<file path="config.mk">
export PLATFORM = asap7
export DESIGN_NAME = sign_extend
export DESIGN_NICKNAME = d
export VERILOG_FILES = /design/src/rtl/sign_extend.sv
export SDC_FILE = /design/constraint.sdc
export NUM_CORES = 1
export LEC_CHECK = 0
export BUFFER_PORTS_ARGS = -buffer_cell BUFx4_ASAP7_75t_R
export CAP_MARGIN = 20
export CORE_UTILIZATION = 30
export CORNER = WC
export DETAILED_ROUTE_END_ITERATION = 10
export PLACE_DENSITY = 0.53
export SLEW_MARGIN = 5
export SYNTH_ARGS = -nofsm -noshare
export SYNTH_HDL_FRONTEND = slang
export SYNTH_SLANG_ARGS = --single-unit
</file>
<file path="constraint.sdc">
# times in ps, capacitances in fF
create_clock -name clk -period 350 [get_ports clk]
set_clock_uncertainty 15 [all_clocks]
set_input_delay 70 -clock clk [delete_from_list [all_inputs] [get_ports clk]]
set_output_delay 70 -clock clk [all_outputs]
set_load 3 [all_outputs]
</file>
<file path="src/rtl/sign_extend.sv">
// Immediate extension unit: widens a 16-bit immediate to 32 bits.
// Combinational result plus a registered copy with a valid flag.
module sign_extend (
    input  logic        clk,
    input  logic        rst,
    input  logic [15:0] a,
    input  logic [1:0]  ext_op,
    input  logic        en,
    output logic [31:0] y,
    output logic [31:0] y_q,
    output logic        valid_q
);

    localparam logic [1:0] OP_SIGN   = 2'b00;
    localparam logic [1:0] OP_ZERO   = 2'b01;
    localparam logic [1:0] OP_UPPER  = 2'b10;
    localparam logic [1:0] OP_BRANCH = 2'b11;

    logic [31:0] y_q_d;
    logic        valid_q_d;

    // Select the extension form from ext_op.
    always_comb begin
        y = {{16{a[15]}}, a};
        unique case (ext_op)
            OP_SIGN:   y = {{16{a[15]}}, a};
            OP_ZERO:   y = {16'h0000, a};
            OP_UPPER:  y = {a, 16'h0000};
            OP_BRANCH: y = {{14{a[15]}}, a, 2'b00};
            default:   y = {{16{a[15]}}, a};
        endcase
    end

    // Load the registered copy when enabled, otherwise hold.
    always_comb begin
        y_q_d     = y_q;
        valid_q_d = valid_q;
        if (en) begin
            y_q_d     = y;
            valid_q_d = 1'b1;
        end
    end

    // Registered outputs; reset clears them and wins over en.
    always_ff @(posedge clk or posedge rst) begin
        if (rst) begin
            y_q     <= 32'h0000_0000;
            valid_q <= 1'b0;
        end else begin
            y_q     <= y_q_d;
            valid_q <= valid_q_d;
        end
    end

endmodule

</file>
<file path="asap7_excerpts/config.mk">
# Excerpt of asap7/config.mk
# A value set with ?= is a default, which the design's own settings replace.
export DONT_USE_CELLS          = *x1p*_ASAP7* *xp*_ASAP7*
export DONT_USE_CELLS          += SDF* ICG*
export IO_PLACER_H             ?= M4
export IO_PLACER_V             ?= M5
export PLACE_DENSITY ?= 0.60
export MIN_ROUTING_LAYER       ?= M2
export MIN_CLK_ROUTING_LAYER   ?= M4
export MAX_ROUTING_LAYER       ?= M7
</file>
<file path="asap7_excerpts/tech.lef">
# Excerpt of asap7/lef/asap7_tech_1x_201209.lef
LAYER M1
  TYPE ROUTING ;
  DIRECTION VERTICAL ;
  PITCH 0.036 ;
  WIDTH 0.018 ;
END M1
LAYER M2
  TYPE ROUTING ;
  DIRECTION HORIZONTAL ;
  WIDTH 0.018 ;
  PITCH 0.045 0.036 ;
END M2
LAYER M3
  TYPE ROUTING ;
  DIRECTION VERTICAL ;
  PITCH 0.036 ;
  WIDTH 0.018 ;
END M3
LAYER M4
  TYPE ROUTING ;
  DIRECTION HORIZONTAL ;
  PITCH 0.048 ;
  WIDTH 0.024 ;
END M4
LAYER M5
  TYPE ROUTING ;
  DIRECTION VERTICAL ;
  PITCH 0.048 ;
  WIDTH 0.024 ;
END M5
LAYER M6
  TYPE ROUTING ;
  DIRECTION HORIZONTAL ;
  PITCH 0.064 ;
  WIDTH 0.032 ;
END M6
LAYER M7
  TYPE ROUTING ;
  DIRECTION VERTICAL ;
  PITCH 0.064 ;
  WIDTH 0.032 ;
  TYPE ROUTING ;
  DIRECTION VERTICAL ;
END M7
# Excerpt of asap7/lef/asap7sc7p5t_28_R_1x_220121a.lef
SITE asap7sc7p5t
  CLASS CORE ;
  SIZE 0.054 BY 0.270 ;
END asap7sc7p5t
</file>
<file path="asap7_excerpts/setRC.tcl">
# Excerpt of asap7/setRC.tcl
# kohm/um and fF/um, for estimates until the routed wires are extracted.
set_layer_rc -layer M2 -resistance 4.62311E-02 -capacitance 1.84542E-01
set_layer_rc -layer M3 -resistance 3.63251E-02 -capacitance 1.53955E-01
set_layer_rc -layer M4 -resistance 2.03083E-02 -capacitance 1.89434E-01
set_layer_rc -layer M5 -resistance 1.93005E-02 -capacitance 1.71593E-01
set_layer_rc -layer M6 -resistance 1.18619E-02 -capacitance 1.76146E-01
set_layer_rc -layer M7 -resistance 1.25311E-02 -capacitance 1.47030E-01
set_wire_rc -signal -resistance 3.23151E-02 -capacitance 1.73323E-01
set_wire_rc -clock -resistance 5.13971E-02 -capacitance 1.44549E-01
</file>
<file path="asap7_excerpts/cells.lib">
/* Excerpt of the cell library that the flow read, with its values unchanged. Cells: for some kinds
   of gate, the type with the most total area after synthesis of the first run. Some cells of the
   worst setup path after synthesis of the first run are included. Delay tables are given for some
   arcs of that path, cut to the rows and columns near its slews and loads. All files have the units
   and conditions of the first. Everything else is left out. */
/* asap7/lib/NLDM/asap7sc7p5t_AO_RVT_SS_nldm_211120.lib.gz */
library (asap7sc7p5t_AO_RVT_SS_nldm_211120) {
  delay_model : table_lookup;
  capacitive_load_unit (1,ff);
  leakage_power_unit : "1pW";
  time_unit : "1ps";
  voltage_unit : "1V";
  nom_temperature : 100;
  nom_voltage : 0.63;
  operating_conditions (PVT_0P63V_100C) {
    process : 1;
    temperature : 100;
    voltage : 0.63;
  }
  cell (AO22x2_ASAP7_75t_R) {
    area : 0.1458;
    leakage_power () {
      value : 2634.74;
    }
    pin (Y) {
      direction : output;
      function : "(A1 * A2) + (B1 * B2)";
    }
    pin (A1) {
      direction : input;
      capacitance : 0.470834;
      rise_capacitance : 0.470834;
      fall_capacitance : 0.46931;
    }
    pin (A2) {
      direction : input;
      capacitance : 0.516788;
      rise_capacitance : 0.513191;
      fall_capacitance : 0.516788;
    }
    pin (B1) {
      direction : input;
      capacitance : 0.504317;
      rise_capacitance : 0.504317;
      fall_capacitance : 0.497997;
    }
    pin (B2) {
      direction : input;
      capacitance : 0.543511;
      rise_capacitance : 0.543511;
      fall_capacitance : 0.543232;
    }
  }
}
/* asap7/lib/NLDM/asap7sc7p5t_INVBUF_RVT_SS_nldm_220122.lib.gz */
library (asap7sc7p5t_INVBUF_RVT_SS_nldm_211120) {
  lu_table_template (delay_template_7x7_x1) {
    variable_1 : input_net_transition;
    variable_2 : total_output_net_capacitance;
  }
  cell (BUFx12f_ASAP7_75t_R) {
    area : 0.26244;
    pin (Y) {
      direction : output;
      function : "A";
      timing () {
        related_pin : "A";
        timing_sense : positive_unate;
        timing_type : combinational;
        cell_fall (delay_template_7x7_x1) {
          index_1 ("20, 40, 80");
          index_2 ("5.76, 11.52, 23.04");
          values ( \
            "29.0593, 32.5401, 38.3437", \
            "35.9052, 39.4659, 45.3064", \
            "45.8674, 49.6192, 55.7432" \
          );
        }
      }
    }
    pin (A) {
      direction : input;
      capacitance : 2.17579;
      rise_capacitance : 2.17579;
      fall_capacitance : 2.17482;
    }
  }
  cell (BUFx6f_ASAP7_75t_R) {
    area : 0.1458;
    pin (Y) {
      direction : output;
      function : "A";
      timing () {
        related_pin : "A";
        timing_sense : positive_unate;
        timing_type : combinational;
        cell_rise (delay_template_7x7_x1) {
          index_1 ("5, 10");
          index_2 ("5.76, 11.52, 23.04");
          values ( \
            "24.3213, 31.0418, 43.7513", \
            "26.2877, 32.9521, 45.683" \
          );
        }
      }
    }
    pin (A) {
      direction : input;
      capacitance : 1.11924;
      rise_capacitance : 1.11924;
      fall_capacitance : 1.11802;
    }
  }
}
/* asap7/lib/NLDM/asap7sc7p5t_OA_RVT_SS_nldm_211120.lib.gz */
library (asap7sc7p5t_OA_RVT_SS_nldm_211120) {
  lu_table_template (delay_template_7x7_x1) {
    variable_1 : input_net_transition;
    variable_2 : total_output_net_capacitance;
  }
  cell (OA21x2_ASAP7_75t_R) {
    area : 0.10206;
    pin (Y) {
      direction : output;
      function : "(A1 * B) + (A2 * B)";
      timing () {
        related_pin : "A2";
        timing_sense : positive_unate;
        timing_type : combinational;
        cell_fall (delay_template_7x7_x1) {
          index_1 ("10, 20, 40");
          index_2 ("1.44, 2.88");
          values ( \
            "37.5115, 42.8057", \
            "40.2472, 45.5464", \
            "46.4492, 51.7218" \
          );
        }
      }
    }
    pin (A1) {
      direction : input;
      capacitance : 0.513005;
      rise_capacitance : 0.508331;
      fall_capacitance : 0.513005;
    }
    pin (A2) {
      direction : input;
      capacitance : 0.542924;
      rise_capacitance : 0.542924;
      fall_capacitance : 0.542145;
    }
    pin (B) {
      direction : input;
      capacitance : 0.531608;
      rise_capacitance : 0.531608;
      fall_capacitance : 0.525547;
    }
  }
  cell (OA31x2_ASAP7_75t_R) {
    area : 0.2187;
    leakage_power () {
      value : 2575.97;
    }
    pin (Y) {
      direction : output;
      function : "(A1 * B1) + (A2 * B1) + (A3 * B1)";
    }
    pin (A1) {
      direction : input;
      capacitance : 0.82115;
      rise_capacitance : 0.811199;
      fall_capacitance : 0.82115;
    }
    pin (A2) {
      direction : input;
      capacitance : 0.825409;
      rise_capacitance : 0.817764;
      fall_capacitance : 0.825409;
    }
    pin (A3) {
      direction : input;
      capacitance : 1.00409;
      rise_capacitance : 1.00409;
      fall_capacitance : 1.00095;
    }
    pin (B1) {
      direction : input;
      capacitance : 0.466158;
      rise_capacitance : 0.466158;
      fall_capacitance : 0.460457;
    }
  }
}
/* asap7/lib/NLDM/asap7sc7p5t_SEQ_RVT_SS_nldm_220123.lib */
library (asap7sc7p5t_SEQ_RVT_SS_nldm_220123) {
  cell (DFFASRHQNx1_ASAP7_75t_R) {
    area : 0.37908;
    leakage_power () {
      value : 4004.39;
    }
    pin (QN) {
      direction : output;
      function : "IQN";
    }
    pin (CLK) {
      direction : input;
      capacitance : 0.433982;
      rise_capacitance : 0.433982;
      fall_capacitance : 0.433396;
    }
    pin (D) {
      direction : input;
      capacitance : 0.527811;
      rise_capacitance : 0.527811;
      fall_capacitance : 0.521693;
    }
    pin (RESETN) {
      direction : input;
      capacitance : 0.704025;
      rise_capacitance : 0.704025;
      fall_capacitance : 0.701066;
    }
    pin (SETN) {
      direction : input;
      capacitance : 1.02641;
      rise_capacitance : 1.02641;
      fall_capacitance : 1.0259;
    }
    ff (IQN,IQNN) {
      clear : "!SETN";
      clocked_on : "CLK";
      next_state : "!D";
      preset : "!RESETN";
    }
  }
}
/* asap7/lib/NLDM/asap7sc7p5t_SIMPLE_RVT_SS_nldm_211120.lib.gz */
library (asap7sc7p5t_SIMPLE_RVT_SS_nldm_211120) {
  lu_table_template (delay_template_7x7_x1) {
    variable_1 : input_net_transition;
    variable_2 : total_output_net_capacitance;
  }
  cell (NAND2x1_ASAP7_75t_R) {
    area : 0.08748;
    leakage_power () {
      value : 1019.9;
    }
    pin (Y) {
      direction : output;
      function : "(!A) + (!B)";
    }
    pin (A) {
      direction : input;
      capacitance : 0.924899;
      rise_capacitance : 0.924899;
      fall_capacitance : 0.89242;
    }
    pin (B) {
      direction : input;
      capacitance : 0.924444;
      rise_capacitance : 0.924352;
      fall_capacitance : 0.924444;
    }
  }
  cell (NOR2x1_ASAP7_75t_R) {
    area : 0.08748;
    pin (Y) {
      direction : output;
      function : "(!A * !B)";
      timing () {
        related_pin : "B";
        timing_sense : negative_unate;
        timing_type : combinational;
        cell_fall (delay_template_7x7_x1) {
          index_1 ("20, 40");
          index_2 ("0.72, 1.44");
          values ( \
            "15.4593, 19.281", \
            "20.5977, 25.8017" \
          );
        }
      }
    }
    pin (A) {
      direction : input;
      capacitance : 0.940205;
      rise_capacitance : 0.913092;
      fall_capacitance : 0.940205;
    }
    pin (B) {
      direction : input;
      capacitance : 0.955654;
      rise_capacitance : 0.955654;
      fall_capacitance : 0.953931;
    }
  }
  cell (OR2x2_ASAP7_75t_R) {
    area : 0.08748;
    pin (Y) {
      direction : output;
      function : "(A) + (B)";
      timing () {
        related_pin : "A";
        timing_sense : positive_unate;
        timing_type : combinational;
        cell_fall (delay_template_7x7_x1) {
          index_1 ("5, 10, 20");
          index_2 ("2.88, 5.76");
          values ( \
            "40.6937, 49.3193", \
            "42.101, 50.722", \
            "44.6492, 53.2617" \
          );
        }
      }
    }
    pin (A) {
      direction : input;
      capacitance : 0.473034;
      rise_capacitance : 0.464643;
      fall_capacitance : 0.473034;
    }
    pin (B) {
      direction : input;
      capacitance : 0.486821;
      rise_capacitance : 0.486821;
      fall_capacitance : 0.485815;
    }
  }
}
</file>
* Cells and area after synthesis of the first run, for the excerpt's cell types *
instances and area
  library cell                   number  total area (um2)
  DFFASRHQNx1                    33      12.510
  OA31x2                         14      3.062
  NAND2x1                        29      2.537
  AO22x2                         12      1.750
  OA21x2                         16      1.633
  BUFx12f                        2       0.525
  OR2x2                          4       0.350
  BUFx6f                         2       0.292
  NOR2x1                         2       0.175
  types not in the excerpt (13)  89      7.159
  all cells                      203     29.991

* Slew, load and delay along the worst setup path after synthesis of the first run *
OpenSTA, ideal clock, no wires.

start of the path
  path type = input port to output port
  arrival at the input port = 70.0 ps

arcs
  library cell  arc      edges         input transition (ps)  load (fF)  arc delay (ps)
  BUFx6f        A to Y   rise to rise  0.0                    6.65       23.4
  NOR2x1        B to Y   rise to fall  21.9                   0.54       15.0
  OA21x2        A2 to Y  fall to fall  12.9                   1.12       37.1
  BUFx6f        A to Y   fall to fall  16.3                   10.95      36.0
  BUFx12f       A to Y   fall to fall  25.5                   6.84       31.6
  OR2x2         A to Y   fall to fall  14.0                   3.00       43.5

end of the path
  data arrival time = 256.5 ps
  required time = 265.0 ps
  slack = 8.5 ps

==> run_results.csv, run 1 <==
group,metric,value,unit
grt,grt_max_degree,34,
sta,worst_tran_pin_value,222,ps
clocking,clk_pin_slew_worst_paths,47,ps
clocking,cts_root_buffer,"BUFx2_ASAP7_75t_R",
synth,yosysSeqAreaShare,41.7,%
synth,yosys_register_bits,33,
worst_setup_path,worst_path_required,265,ps
route,via_to_cell_ratio,5.41,
floorplan,die_area,144,um2
clocking,number_of_buffers_created_by_cts,5,
finish,area_delta_synth_final,54.9,%
sta,headroom_to_the_max_slew_limit,30.5,%
worst_setup_path,startpoint_type,"primary input",
grt,globalRouteOverflowTotal,0,
worst_setup_path,timing_worst_setup_path_type,"in2out",
sta,layout_worst_path_cycle_share,102,%
route,drt-initial-drc-count,34,
clocking,cts_tree,"built",
sta,fmax,2790,MHz
route,postRouteWirelength,721,um
power_and_ir_drop,power_leakage,538,nW
sta,worst_case_hold_slack,24.2,ps
clocking,numClockSinks,33,
sta,final.setup.worst_slack,-7.85,ps
floorplan,die_h,12.0,um
floorplan,die_outline_width,12.0,um
floorplan,floorplan.initialDensity,31.1,%
power_and_ir_drop,power.density,5640,nW/um2
worst_setup_path,worst_ep_arrival_time,273,ps
route,detail_route.drc_violations,0,
sta,timing.final.setup_violations,15,
run_status,violations_in_the_final_reports,"setup timing",
route,num_vias,2310,
floorplan,boundaryPins,86,
min_path,hold_path.class,"in2reg",
route,route.detailed.wl_per_inst,1.69,um
synth,synth-warning-count,1,
placement,postPlaceCellArea,43.6,um2
flow_run,max_cap_violations,0,
clocking,clkLatencyLatePin,75,ps
floorplan,num_rows,36,
route,postRouteAntennaNets,0,
placement,dpl_wire_length,580,um
finish,layout.nets,375,
sta,fin_crit,358,ps
sta,grt_setup_unrepaired,"yes",
finish,postLayoutCellArea,46.5,um2
finish,layout_commonest_cell,"BUFx4_ASAP7_75t_R",
synth,post_synth.cell_area_avg,0.148,um2
grt,track_usage,6.22,%
placement,numPortBuffers,85,
clocking,ctsHoldBuffers,0,
synth,synth_cells,203,
sta,report.final.slew_viol_count,0,
sta,finalHoldViolCount,0,
synth,synth.distinct_cells,22,
worst_setup_path,critPathMaxFanout,8,
route,first_pass_iters,4,
worst_setup_path,endpoint_kind,"primary output",
run_status,outcome,"finished with violations",
floorplan,coreArea,96.6,um2
grt,grt_pass1_vias,2305,
grt,grt_first_pass_wirelength,1160,um
finish,layout-drive-gt1-share,56.9,%
synth,summed_instance_area_of_the_synthesized_netlist,30.0,um2
placement,place_congestion,0.525,
clocking,htree_levels,2,
finish,n_antenna_cell,0,
power_and_ir_drop,vdd_drop_max,1.75,mV
finish,mostFrequentLayoutCells,"BUFx4_ASAP7_75t_R, INVx1_ASAP7_75t_R, BUFx2_ASAP7_75t_R, DFFASRHQNx1_ASAP7_75t_R, TIEHIx1_ASAP7_75t_R",
clocking,clock_tree.buffer_depth,2,
timing repair:
item | 4_1_cts | 5_1_grt
setup buffers | 7 | 1
resized for setup | 42 | 5
hold endpoints to repair | 0 | 0
pin swaps | 9 | 6
setup endpoints to repair | 31 | 27
cloned | 1 | 0
metal layers:
metal | global-route usage [%] | vias to the layer above | routed length, um
M7 | 0 | - | 0
M6 | 0 | 0 | 0
M5 | 2.30 | 0 | 37
M4 | 3.23 | 43 | 67
M3 | 11.1 | 116 | 314
M2 | 14.0 | 1228 | 302
M1 | - | 923 | -
stage by stage:
step	setup WS, ps	TNS [ps]	cells	power, W	util (%)
after floorplan	8.49	0	235	0.000152	-
after global placement	-46.7	-1082	410	0.000193	45.1
after detailed placement	-48.5	-1104	410	0.000194	45.1
after CTS	-9.29	-97.9	426	0.000264	48.0
after global routing	-13.3	-165	427	0.000271	48.1
final	-7.85	-84.0	427	0.000262	48.1
final timing paths:
kind                           start      end  slack [ps]  cells after the start
min in group asynchronous        rst   y_q[5]          39                      2
max in group asynchronous        rst  y_q[17]         228                      2
hold / removal             ext_op[0]  y_q[16]          24                      3
hold reg to reg              valid_q  valid_q          61                      1
setup / recovery           ext_op[1]    y[22]          -8                      6
setup reg to reg             y_q[27]  y_q[27]         136                      2
flip-flops by register name (all words and copies together), names as in the netlist:
register	count
y_q	32
valid_q	1
power by group:
group	leakage, nW	total, W	switching, W	internal [W]
Sequential	82.0	0.0000881	0.00000625	0.0000818
Combinational	441	0.000109	0.0000481	0.0000607
Clock	15.6	0.0000647	0.0000289	0.0000357
cells in the mapped netlist:
cell,instances,area share [%]
AND2x2_ASAP7_75t_R,5,1.5
AND3x1_ASAP7_75t_R,16,4.7
AND4x1_ASAP7_75t_R,1,0.34
AO21x1_ASAP7_75t_R,4,1.2
AO221x1_ASAP7_75t_R,1,0.49
AO22x1_ASAP7_75t_R,3,1.3
AO22x2_ASAP7_75t_R,12,5.8
BUFx12f_ASAP7_75t_R,2,1.8
BUFx2_ASAP7_75t_R,6,1.5
BUFx3_ASAP7_75t_R,5,1.5
BUFx6f_ASAP7_75t_R,2,0.97
DFFASRHQNx1_ASAP7_75t_R,33,42
INVx1_ASAP7_75t_R,35,5.1
INVx2_ASAP7_75t_R,1,0.19
INVx3_ASAP7_75t_R,1,0.24
NAND2x1_ASAP7_75t_R,29,8.5
NOR2x1_ASAP7_75t_R,2,0.58
OA21x2_ASAP7_75t_R,16,5.4
OA31x2_ASAP7_75t_R,14,10
OR2x2_ASAP7_75t_R,4,1.2
OR2x6_ASAP7_75t_R,10,5.8
TIEHIx1_ASAP7_75t_R,1,0.15
final cells by class:
cell class | instances | area [um2]
Fill cell | 548 | 50.1
Sequential cell | 33 | 12.5
Multi-Input combinational cell | 117 | 14.2
Timing Repair Buffer | 127 | 13.6
Tie cell | 33 | 1.44
Tap cell | 72 | 2.10
Inverter | 37 | 1.72
Clock buffer | 8 | 0.919
critical path: stages:
cell	delay, ps
BUFx12f_ASAP7_75t_R	20
AND2x4_ASAP7_75t_R	28
OA21x2_ASAP7_75t_R	49
BUFx12f_ASAP7_75t_R	36
OR2x6_ASAP7_75t_R	39
BUFx6f_ASAP7_75t_R	27
cell families (layout without fill, tap and decap cells):
logic type,count (synthesis),after routing,share of synthesized area (%)
simple gates,67,67,22.5
buf+inv,52,172,11.2
compound gates,50,50,24.5
flops,33,33,41.7
other cells,1,33,0.146
(Power assumes the default switching activity.)
==> run 2: changes to the inputs <==
- CORE_MARGIN: not set -> 2
==> run 2 against run 1 <==
Net effect:
- the run still ends with setup timing unresolved
- setup slack got worse by 3.8 ps
- via count rose by 3.4%
- final cell count rose by 0.47%
- first-iteration DRC count rose by 44%
- non-clock buffer count rose by 2
- design area barely moved
- maximum frequency fell by 1.0%
- combinational power barely moved
- critical path depth did not move
- worst hold slack got worse by 3.4 ps
- global-route usage fell by 0.95 points
- wire length rose by 17%
- critical endpoint unchanged
- highest routed layer unchanged
==> run_results.csv, run 2 (synthesized netlist as in run 1, its figures left out) <==
group,metric,value,unit
grt,grt_max_degree,34,
sta,headroom_to_the_max_slew_limit,27.2,%
floorplan,num_rows,36,
placement,dpl_wire_length,677,um
floorplan,die_area,196,um2
sta,tns,-95.6,ps
sta,fmax,2770,MHz
route,drt-initial-drc-count,49,
worst_setup_path,cp_top_family,"buffers and inverters",
finish,regMostFlops,"y_q",
worst_setup_path,crit_path_cell_trace,"BUFx12f -> AND2x4 -> OA21x2 -> BUFx6f -> OR2x6 -> BUFx6f",
finish,multi_input_comb_area,14.2,um2
worst_setup_path,endpoint_kind,"primary output",
sta,final.setup.worst_slack,-11.6,ps
floorplan,coreArea,96.6,um2
clocking,cts_root_buffer,"BUFx2_ASAP7_75t_R",
finish,area_delta_synth_final,55.0,%
clocking,clock_tree.buffer_depth,2,
finish,layout.filler_cells,543,
finish,largest_register_ffs,32,
sta,finalHoldViolCount,0,
clocking,clkLatencyLatePin,77,ps
floorplan,die_h,14.0,um
flow_run,max_cap_violations,0,
finish,utilization,48.1,%
worst_setup_path,cp_num_buf_inv,3,
finish,layout_commonest_cell,"BUFx4_ASAP7_75t_R",
worst_setup_path,critical-path-max-stage-delay,47,ps
finish,postLayoutCellArea,46.5,um2
grt,globalRouteOverflowTotal,0,
placement,postPlaceCellArea,43.8,um2
worst_setup_path,critPathMaxFanout,8,
route,wl_m4,113,um
run_status,outcome,"finished with violations",
clocking,cts_tree,"built",
sta,worst_tran_pin_value,233,ps
route,via_to_cell_ratio,5.57,
route,detail_route.drc_violations,0,
finish,seqCellArea,12.5,um2
clocking,clk_pin_slew_worst_paths,53,ps
worst_setup_path,crit_path_top_delay_cell,"OA21x2_ASAP7_75t_R",
worst_setup_path,timing.critical_path.mode_cell,"BUFx6f_ASAP7_75t_R",
grt,track_usage,5.26,%
route,wirelength_m2,333,um
route,num_vias,2388,
finish,layout.nets,377,
floorplan,die_outline_width,14.0,um
floorplan,floorplan.initialDensity,31.1,%
clocking,number_of_buffers_created_by_cts,5,
finish,mostFrequentLayoutCells,"BUFx4_ASAP7_75t_R, BUFx2_ASAP7_75t_R, INVx1_ASAP7_75t_R",
placement,place_congestion,0.545,
finish,layout-drive-gt1-share,57.1,%
grt,grt_pass1_vias,2302,
route,postRouteAntennaNets,0,
power_and_ir_drop,power.density,5630,nW/um2
min_path,hold_path.class,"in2reg",
route,postRouteWirelength,846,um
grt,grt_first_pass_wirelength,1300,um
sta,fin_crit,362,ps
worst_setup_path,worst_ep_arrival_time,277,ps
power_and_ir_drop,vdd_drop_max,1.66,mV
worst_setup_path,timing_worst_setup_path_type,"in2out",
worst_setup_path,worst_path_required,265,ps
worst_setup_path,startpoint_type,"primary input",
floorplan,boundaryPins,86,
sta,worst_case_hold_slack,20.9,ps
sta,grt_setup_unrepaired,"yes",
sta,timing.final.setup_violations,12,
clocking,numClockSinks,33,
sta,report.final.slew_viol_count,0,
route,length_of_routed_m3_wiring,362,um
placement,numPortBuffers,85,
finish,regs_by_ff_count,"y_q: 32 flops, valid_q: 1 flops",
run_status,violations_in_the_final_reports,"setup timing",
power_and_ir_drop,power_leakage,538,nW
finish,n_antenna_cell,0,
route,first_pass_iters,2,
route,route.detailed.wl_per_inst,1.97,um
clocking,htree_levels,2,
sta,layout_worst_path_cycle_share,103,%
run 2: layout make-up:
type | count | area share, %
Multi-Input combinational cell | 117 | 30.5
Inverter | 37 | 3.64
Sequential cell | 33 | 26.9
Timing Repair Buffer | 129 | 29.5
Tie cell | 33 | 3.10
Clock buffer | 8 | 1.82
Tap cell | 72 | 4.52
run 2: power breakdown:
group          total (W)  leakage, nW  internal (W)  switching [W]
registers      0.0000879         82.0     0.0000817     0.00000608
logic           0.000110          442     0.0000609      0.0000491
clock network  0.0000632         14.1     0.0000323      0.0000309
total           0.000262          538      0.000175      0.0000861
run 2: layer usage:
metal | vias to the layer above | global-route usage (%) | part of all wire, %
M1 | 927 | - | -
M2 | 1280 | 11.2 | 39
M3 | 139 | 9.32 | 43
M4 | 42 | 3.90 | 13
M5 | 0 | 1.65 | 4.5
M6 | 0 | 0 | 0
M7 | - | 0 | 0
run 2: tightest hold or removal path, stage by stage:
cell	delay, ps
BUFx12f_ASAP7_75t_R	20
AND4x1_ASAP7_75t_R	22
AO221x1_ASAP7_75t_R	32
run 2: path summary, 6_finish.rpt:
check                      cells after the start       from  slack, ps  endpoint
max                                            6  ext_op[0]        -12     y[22]
min                                            3  ext_op[0]         21   y_q[16]
max reg2reg                                    3    y_q[29]        115   y_q[29]
min reg2reg                                    1    valid_q         61   valid_q
max in group asynchronous                      2        rst        225   y_q[28]
min in group asynchronous                      2        rst         38    y_q[8]
run 2: timing repair:
item,4_1_cts,5_1_grt
setup endpoints to repair,30,30
resized for setup,44,6
hold buffers,0,0
cloned,1,0
pin swaps,11,7
setup buffers,4,3
run 2: metrics by stage:
step | total power, W | setup WS, ps | instances
2_1_floorplan | 0.000152 | 8.49 | 235
4_1_cts | 0.000263 | -13.3 | 426
5_1_grt | 0.000272 | -18.2 | 429
3_3_place_gp | 0.000194 | -45.6 | 413
3_5_place_dp | 0.000195 | -47.5 | 413
6_report | 0.000262 | -11.6 | 429
==> run 3: changes to the inputs <==
- SETUP_SLACK_MARGIN: not set -> 15.0
==> run 3 against run 2 <==
Net effect:
- the run still ends with setup timing unresolved
- maximum frequency fell by 1.0%
- critical path depth did not move
- via count rose by 6.8%
- final cell count rose by 7.2%
- non-clock buffer count rose by 31
- first-iteration DRC count fell by 20%
- sequential share of layout area fell by 1.9 points
- critical path type unchanged
- critical endpoint is now y[28]
==> run_results.csv, run 3 (synthesized netlist as in run 1, its figures left out) <==
group,metric,value,unit
run_status,outcome,"finished with violations",
run_status,violations_in_the_final_reports,"setup timing",
route,topRoutingLayerUsed,"M5",
finish,largest_register_ffs,32,
power_and_ir_drop,pwr-share-clk,22.6,%
worst_setup_path,timing.critical_path.mode_cell,"BUFx6f_ASAP7_75t_R",
power_and_ir_drop,fin_total_pwr,0.000274,W
grt,globalRouteOverflowTotal,0,
worst_setup_path,endpoint_kind,"primary output",
power_and_ir_drop,vdd_drop_max,1.95,mV
floorplan,floorplan.initialDensity,31.1,%
sta,report.final.slew_viol_count,0,
finish,area_delta_synth_final,66.8,%
finish,mostFrequentLayoutCells,"BUFx2_ASAP7_75t_R, BUFx4_ASAP7_75t_R, BUFx6f_ASAP7_75t_R",
placement,detailedPlace.worstSlack,-51.6,ps
finish,layout.nets,408,
worst_setup_path,critical-path-max-stage-delay,50,ps
min_path,worst_hold_start,"ext_op[0]",
route,detail_route.drc_violations,0,
worst_setup_path,crit_path_top_delay_cell,"OA21x2_ASAP7_75t_R",
clocking,numClockSinks,33,
route,route.detailed.wl_per_inst,1.88,um
route,drt-initial-drc-count,39,
sta,final.setup.worst_slack,-15.4,ps
sta,timing.final.setup_violations,14,
route,wl_m4,103,um
grt,grt_pass1_vias,2376,
power_and_ir_drop,power.density,5490,nW/um2
route,first_pass_iters,2,
placement,dpl_wire_length,685,um
power_and_ir_drop,comb_power_share,45.8,%
route,length_of_routed_m3_wiring,400,um
flow_run,max_cap_violations,0,
floorplan,coreArea,96.6,um2
clocking,number_of_buffers_created_by_cts,5,
sta,layout_worst_path_cycle_share,104,%
route,postRouteWirelength,864,um
worst_setup_path,critPathMaxFanout,7,
grt,grt_max_degree,34,
min_path,hold_path.class,"in2reg",
clocking,clock_tree.buffer_depth,2,
sta,worst_tran_pin_value,230,ps
placement,numPortBuffers,85,
floorplan,die_h,14.0,um
clocking,clk_pin_slew_worst_paths,54,ps
power_and_ir_drop,power_leakage,603,nW
worst_setup_path,timing_worst_setup_path_type,"in2out",
clocking,htree_levels,2,
route,num_vias,2550,
grt,track_usage,5.26,%
min_path,hold_path_end,"y_q[16]",
floorplan,die_area,196,um2
floorplan,boundaryPins,86,
worst_setup_path,crit_path_cell_trace,"BUFx12f -> AND2x4 -> OA21x2 -> BUFx6f -> OR2x6 -> BUFx6f",
power_and_ir_drop,seq_power_share,31.7,%
min_path,hold-path-cell-count,3,
route,wirelength_m2,316,um
finish,regs_by_ff_count,"y_q: 32 flops, valid_q: 1 flops",
worst_setup_path,rr_endpoint,"y_q[26]",
floorplan,num_rows,36,
power_and_ir_drop,internal-power,0.000185,W
finish,fin_cells,460,
sta,fmax,2740,MHz
sta,grt_setup_unrepaired,"yes",
route,via_to_cell_ratio,5.54,
finish,layout_commonest_cell,"BUFx2_ASAP7_75t_R",
finish,regMostFlops,"y_q",
worst_setup_path,timing.reg2reg.worst_path_depth,4,
worst_setup_path,worst_path_required,265,ps
floorplan,die_outline_width,14.0,um
worst_setup_path,startpoint_type,"primary input",
finish,utilization,51.8,%
worst_setup_path,worst_ep_arrival_time,280,ps
clocking,ctsHoldBuffers,0,
finish,n_antenna_cell,0,
route,postRouteAntennaNets,0,
finish,layout-drive-gt1-share,61.3,%
clocking,cts_tree,"built",
worst_setup_path,r2r-start,"y_q[26]",
placement,place_congestion,0.556,
power_and_ir_drop,netSwitchingFraction,32.3,%
worst_setup_path,cp_top_family,"buffers and inverters",
grt,grt_first_pass_wirelength,1300,um
sta,headroom_to_the_max_slew_limit,28.2,%
worst_setup_path,regToRegSetupSlack,89,ps
power_and_ir_drop,power.net_switching,0.0000888,W
worst_setup_path,crit_cells,6,
sta,fin_crit,365,ps
placement,post-place-cells,412,
worst_setup_path,cp_num_buf_inv,3,
sta,finalHoldViolCount,0,
clocking,clkLatencyLatePin,76,ps
clocking,cts_root_buffer,"BUFx2_ASAP7_75t_R",
run 3: cell count changes in the layout (fill, tap and decap cells not counted), moves of 2 or more:
| cell | previous run | this run |
|---|---|---|
| INVx2_ASAP7_75t_R | 1 | 3 |
| OR2x2_ASAP7_75t_R | 4 | 0 |
| BUFx4_ASAP7_75t_R | 68 | 44 |
| BUFx3_ASAP7_75t_R | 4 | 2 |
| INVx1_ASAP7_75t_R | 34 | 32 |
| BUFx4f_ASAP7_75t_R | 0 | 15 |
| BUFx2_ASAP7_75t_R | 35 | 67 |
| OR2x6_ASAP7_75t_R | 10 | 14 |
| BUFx6f_ASAP7_75t_R | 26 | 35 |
run 3: metal layers:
metal / global-route usage, % / vias up
M3: 10.0 / 141
M4: 3.46 / 49
M6: 0 / 0
M5: 2.00 / 0
M7: 0 / -
M1: - / 989
M2: 10.4 / 1371
run 3: what timing repair did:
action / in CTS / in global routing
gates cloned: 1 / 1
gates resized for setup: 51 / 35
endpoints found under the hold margin: 0 / 0
pin swaps: 12 / 6
setup endpoints to repair: 39 / 62
setup buffers: 16 / 22
run 3: power by group through the flow:
stage	sequential, W	clock, W	combinational [W]
after floorplan	0.0000894	0	0.0000642
after global placement	0.0000901	0	0.000106
after detailed placement	0.0000903	0	0.000106
after CTS	0.0000877	0.0000636	0.000117
after global routing	0.0000875	0.0000663	0.000132
final	0.0000869	0.0000619	0.000126
run 3: area by class of cell:
class | instances | area [um2]
multi-input cells | 117 | 14.7
flip-flops and latches | 33 | 12.5
tie cells | 33 | 1.44
inverters | 37 | 1.72
clock buffers | 8 | 0.846
repair buffers | 160 | 16.8
fillers | 571 | 46.6
well taps | 72 | 2.10
run 3: metrics by stage:
stage / instance area [um2] / hold slack (ps) / TNS [ps]
CTS: 47.7 / 16.0 / -182
floorplan: 32.0 / 59.8 / 0
global route: 50.0 / 13.7 / -267
global placement: 44.1 / 62.5 / -1160
finish: 50.0 / 19.2 / -178
detailed placement: 44.1 / 63.9 / -1203
run 3: worst max path at each step:
stage	from	endpoint	slack, ps
after floorplan	ext_op[1]	y[17]	13
after global placement	ext_op[0]	y[29]	-49
after detailed placement	ext_op[0]	y[28]	-52
after CTS	ext_op[1]	y[29]	-15
after global routing	ext_op[0]	y[28]	-21
final	ext_op[1]	y[28]	-15
run 3: worst reg2reg max path, stage by stage (launching register included):
cell and delay, ps:
DFFASRHQNx1_ASAP7_75t_R 103, BUFx2_ASAP7_75t_R 38, BUFx2_ASAP7_75t_R 29, NAND2x1_ASAP7_75t_R 14, OA31x2_ASAP7_75t_R 41
